**src/rtl/alu_issue_ctrl.sv**
```systemverilog
// rtl/alu_issue_ctrl.sv - operand-side sequencer for the 16-bit combinational ALU
// Reads operands from a small register file, drives the ALU, captures and writes back the result.
module alu_issue_ctrl #(
  parameter int DATA_W = 16,
  parameter int REG_N  = 8,
  localparam int AW    = $clog2(REG_N)
) (
  input  logic              clk,
  input  logic              rst,
  input  logic              ins_valid,
  output logic              ins_ready,
  input  logic              ins_mode,
  input  logic [3:0]        ins_select,
  input  logic [AW-1:0]     ins_ra,
  input  logic [AW-1:0]     ins_rb,
  input  logic [AW-1:0]     ins_rd,
  input  logic              ins_use_carry,
  input  logic              wr_en,
  input  logic [AW-1:0]     wr_addr,
  input  logic [DATA_W-1:0] wr_data,
  output logic [DATA_W-1:0] alu_in_a,
  output logic [DATA_W-1:0] alu_in_b,
  output logic [3:0]        alu_select,
  output logic              alu_mode,
  output logic              alu_carry_in,
  input  logic [DATA_W-1:0] alu_out,
  input  logic              alu_carry_out,
  input  logic              alu_compare,
  output logic              res_valid,
  input  logic              res_ready,
  output logic [DATA_W-1:0] res_data,
  output logic [AW-1:0]     res_rd,
  output logic              res_carry,
  output logic              res_compare,
  output logic              carry_flag
);

  typedef enum logic [1:0] {IDLE, DRIVE, CAPT, DONE} state_t;

  state_t state, state_nxt;

  logic              op_mode;
  logic [3:0]        op_select;
  logic [AW-1:0]     op_ra;
  logic [AW-1:0]     op_rb;
  logic [AW-1:0]     op_rd;
  logic              op_use_carry;
  logic [DATA_W-1:0] rf [REG_N];

  logic accept;
  logic ext_wr;

  assign ins_ready = (state == IDLE);
  assign res_valid = (state == DONE);
  assign accept    = ins_valid && ins_ready;
  assign ext_wr    = wr_en && (state == IDLE);

  always_ff @(posedge clk or posedge rst) begin
    if (rst) state <= IDLE;
    else     state <= state_nxt;
  end

  always_comb begin
    state_nxt = state;
    case (state)
      IDLE:    if (accept) state_nxt = DRIVE;
      DRIVE:   state_nxt = CAPT;
      CAPT:    state_nxt = DONE;
      DONE:    if (res_ready) state_nxt = IDLE;
      default: state_nxt = IDLE;
    endcase
  end

  // External loads and write-back never collide: one is IDLE-only, the other CAPT-only.
  always_ff @(posedge clk or posedge rst) begin
    if (rst) begin
      for (int i = 0; i < REG_N; i++) rf[i] <= '0;
    end else begin
      if (ext_wr)          rf[wr_addr] <= wr_data;
      if (state == CAPT)   rf[op_rd]   <= alu_out;
    end
  end

  always_ff @(posedge clk or posedge rst) begin
    if (rst) begin
      op_mode      <= 1'b0;
      op_select    <= '0;
      op_ra        <= '0;
      op_rb        <= '0;
      op_rd        <= '0;
      op_use_carry <= 1'b0;
    end else if (accept) begin
      op_mode      <= ins_mode;
      op_select    <= ins_select;
      op_ra        <= ins_ra;
      op_rb        <= ins_rb;
      op_rd        <= ins_rd;
      op_use_carry <= ins_use_carry;
    end
  end

  // ALU inputs load in DRIVE and stay put until the next op reaches DRIVE.
  always_ff @(posedge clk or posedge rst) begin
    if (rst) begin
      alu_in_a     <= '0;
      alu_in_b     <= '0;
      alu_select   <= '0;
      alu_mode     <= 1'b0;
      alu_carry_in <= 1'b0;
    end else if (state == DRIVE) begin
      alu_in_a     <= rf[op_ra];
      alu_in_b     <= rf[op_rb];
      alu_select   <= op_select;
      alu_mode     <= op_mode;
      alu_carry_in <= op_use_carry & carry_flag;
    end
  end

  always_ff @(posedge clk or posedge rst) begin
    if (rst) begin
      res_data    <= '0;
      res_rd      <= '0;
      res_carry   <= 1'b0;
      res_compare <= 1'b0;
      carry_flag  <= 1'b0;
    end else if (state == CAPT) begin
      res_data    <= alu_out;
      res_rd      <= op_rd;
      res_carry   <= alu_carry_out;
      res_compare <= alu_compare;
      if (!op_mode) carry_flag <= alu_carry_out;
    end
  end

endmodule

```
**config.mk**
```make
export PLATFORM = asap7
export DESIGN_NAME = alu_issue_ctrl
export DESIGN_NICKNAME = d
export VERILOG_FILES = /design/src/rtl/alu_issue_ctrl.sv
export SDC_FILE = /design/constraint.sdc
export NUM_CORES = 1
export LEC_CHECK = 0
export BUFFER_PORTS_ARGS = -buffer_cell BUFx3_ASAP7_75t_R
export CAP_MARGIN = 5
export CORE_UTILIZATION = 35
export CORNER = WC
export CTS_CLUSTER_DIAMETER = 30
export DETAILED_ROUTE_END_ITERATION = 16
export MAX_ROUTING_LAYER = M5
export SETUP_SLACK_MARGIN = 2.0
export SKIP_LAST_GASP = 1
export SLEW_MARGIN = 20
export SYNTH_ARGS = -nofsm -noshare
export SYNTH_HDL_FRONTEND = slang
export SYNTH_SLANG_ARGS = --single-unit
```
**constraint.sdc**
```tcl
# times in ps, capacitances in fF
create_clock -name clk -period 2270 [get_ports clk]
set_input_delay 113.5 -clock clk [delete_from_list [all_inputs] [get_ports clk]]
set_output_delay 113.5 -clock clk [all_outputs]
set_load 1 [all_outputs]
```
==> flow_summary.ini <==
[route]
via_count = 15900
drc = 0
wl_per_cell_um = 3.07
drt-m2-wl_um = 2370
viasPerCell = 8.23
drt_iter0_markers = 464
wl_m4_um = 634
antenna_left = 0
maxUsedRoutingLayer = M5
first_pass_iters = 4
routed_wl_um = 5920
wl_m3_um = 2740

[sta]
fin_setup_tns_ps = 0
slew_viol_final = 0
fmax_mhz = 1430
rsz0062_at_grt = false
finalHoldViolations = 0
setup_ws_ps = 1570
fin_crit_sh_pct = 30.8
finalClockSkew_ps = 9.30
whs_ps = 28.5
fin_crit_ps = 700
maxSlewHeadroom_pct = 17.6
worstMarginPinSlew_ps = 264
setup_viol = 0

[yosys]
ys_seq_area_share_pct = 38.5
yosys.cell_types.count = 29
yosys.area.top_type_share_pct = 38.5
synth.cell_area_sq_um = 202
avgSynthCellArea_sq_um = 0.134
netlist_top_cells_area = DFFASRHQNx1 (38%), AO21x1 (9.5%), OA31x2 (8.7%)
yosys_warnings = 1
synth_flop_cell = DFFASRHQNx1
yosys.area.top_type = DFFASRHQNx1
synthArstFlopShare_pct = 100
ys_ff_latch = 205
syn_inst = 1507

[final_layout]
area.growth.synth_to_final_pct = 11.8
fillers = 2806
nNetsFinal = 1801
final_cell_mix = AO21x1 (219), DFFASRHQNx1 (205), TIEHIx1 (205), INVx1 (170), NOR2x1 (164)
drive_above_1_share_pct = 29.6
diodes = 0
finish.utilization_pct = 39.6
final_common_cell = AO21x1

[global_routing]
grt_max_degree = 85
grt_pass1_vias = 13300
grt_pass1_wl_um = 8540
gr-usage-all-layers_pct = 13.3
grt-ovfl-total = 0

[pwr]
p_comb_share_pct = 53.8
clkPwrFrac_pct = 12.3
p_sw_w = 0.000213
max-vdd-ir-drop_uv = 631
power.internal_w = 0.000343
switching_share_pct = 38.1
powerDensity_mw_per_mm2 = 2470
leakagePower_nw = 2090
seqPwrFrac_pct = 33.9

[floorplan]
rows = 88
dieWidth_um = 26.0
dieArea_sq_um = 677
initial_core_util_pct = 35.4
io_pins = 119
die_y_um = 26.0
coreArea_sq_um = 570

[critical_path]
crit_type = flop to flop
path_max_fanout = 32
worstPathArrival_ps = 781
worst_setup_path_start_kind = flop
required_ps = 2352
r2r_slack_ps = 1570
critPathCaptureType = flop

[placed_design]
hpwlAfterDp_um = 4210
place_congestion = 0.669
place_ws_ps = 1594
portBuffers = 118

[clock_tree]
clk_pin_slew_ps = 22
cts_setup_buffers = 0
cts_root_buf = BUFx8
h-tree-depth = 1
ctsResizeCount = 0
cts_sinks = 205
hold_buffers = 0
clk_latency_ps = 117
cts_tree = built
cts_buffers = 14
clockBufferDepth = 3

[run]
maxCapViolCount = 0

[run_status]
outcome = complete, no violations

[min_path]
hp-class = input port to flop
synthesized netlist by cell type, types with 17 or more instances:
cell type,instances
OR2x2,32
OA21x2,54
AND2x2,57
OA31x2,80
OA211x2,112
NAND2x1,92
DFFASRHQNx1,205
AO21x1,219
AND5x1,17
NOR2x1,164
OR5x1,35
OR3x1,22
BUFx3,24
AOI21x1,53
OR4x1,36
INVx1,171
BUFx2,103
power by group through the flow:
stage,combinational (W),clock (W),sequential (W)
3_5_place_dp,0.000295,0,0.000189
2_1_floorplan,0.000251,0,0.000181
4_1_cts,0.000296,0.0000685,0.000188
5_1_grt,0.000313,0.0000709,0.000191
6_report,0.000300,0.0000685,0.000189
3_3_place_gp,0.000292,0,0.000189
sequential cells by signal, summed over array words and instances, names as in the netlist:
register / count
op_ra: 3
op_select: 4
op_rb: 3
carry_flag: 1
res_rd: 3
rf: 128
res_carry: 1
alu_in_a: 16
alu_select: 4
alu_mode: 1
alu_carry_in: 1
op_mode: 1
state: 2
op_rd: 3
alu_in_b: 16
op_use_carry: 1
res_data: 16
res_compare: 1
through the flow:
step | area, sq um | total power, W | cells
after floorplan | 211 | 0.000432 | 1711
after global placement | 218 | 0.000481 | 1895
after detailed placement | 218 | 0.000484 | 1897
after CTS | 224 | 0.000552 | 1921
after global routing | 226 | 0.000575 | 1928
final | 226 | 0.000557 | 1928
kinds of logic after synthesis:
kind of cell | Yosys count | synth area share, %
AOI/OAI and AO/OA | 518 | 30.4
buffers and inverters | 306 | 8.95
DFF | 205 | 38.5
other | 1 | 0.0217
and+or+nand+nor | 477 | 22.1
area by class of cell:
type                    instances  area [sq um]  share of cell area, %
clock buffers                  21          5.15                   2.28
clock inverters                 3         0.277                  0.123
inverters                     173          7.65                   3.39
multi-input cells             995           106                   47.0
flip-flops and latches        205          77.7                   34.4
well taps                     176          5.13                   2.27
tie cells                     205          8.97                   3.97
repair buffers                150          14.7                   6.51
path summary, 6_finish.rpt:
kind                                from            end  cells after the start
min reg2reg                alu_select[3]  alu_select[3]                      1
max in group asynchronous            rst        rf[121]                      4
max                             state[0]         rf[96]                      5
min                        ins_select[3]   op_select[3]                      2
min in group asynchronous            rst    alu_in_b[3]                      2
max reg2reg                     state[0]         rf[96]                      5
worst max-delay path, stage by stage (launching register included):
cell and delay, ps:
DFFASRHQNx1 184, NAND2x2 96, INVx2 85, AND5x2 172, AND2x2 69, OA31x2 39
per-layer routing:
metal | GRT usage, % | vias to the layer above
M7 | - | -
M2 | 25.9 | 9040
M4 | 2.67 | 140
M6 | - | 0
M3 | 19.6 | 1203
M1 | - | 5483
M5 | 1.86 | 0
Note: power is estimated with default switching activity, not from simulation.
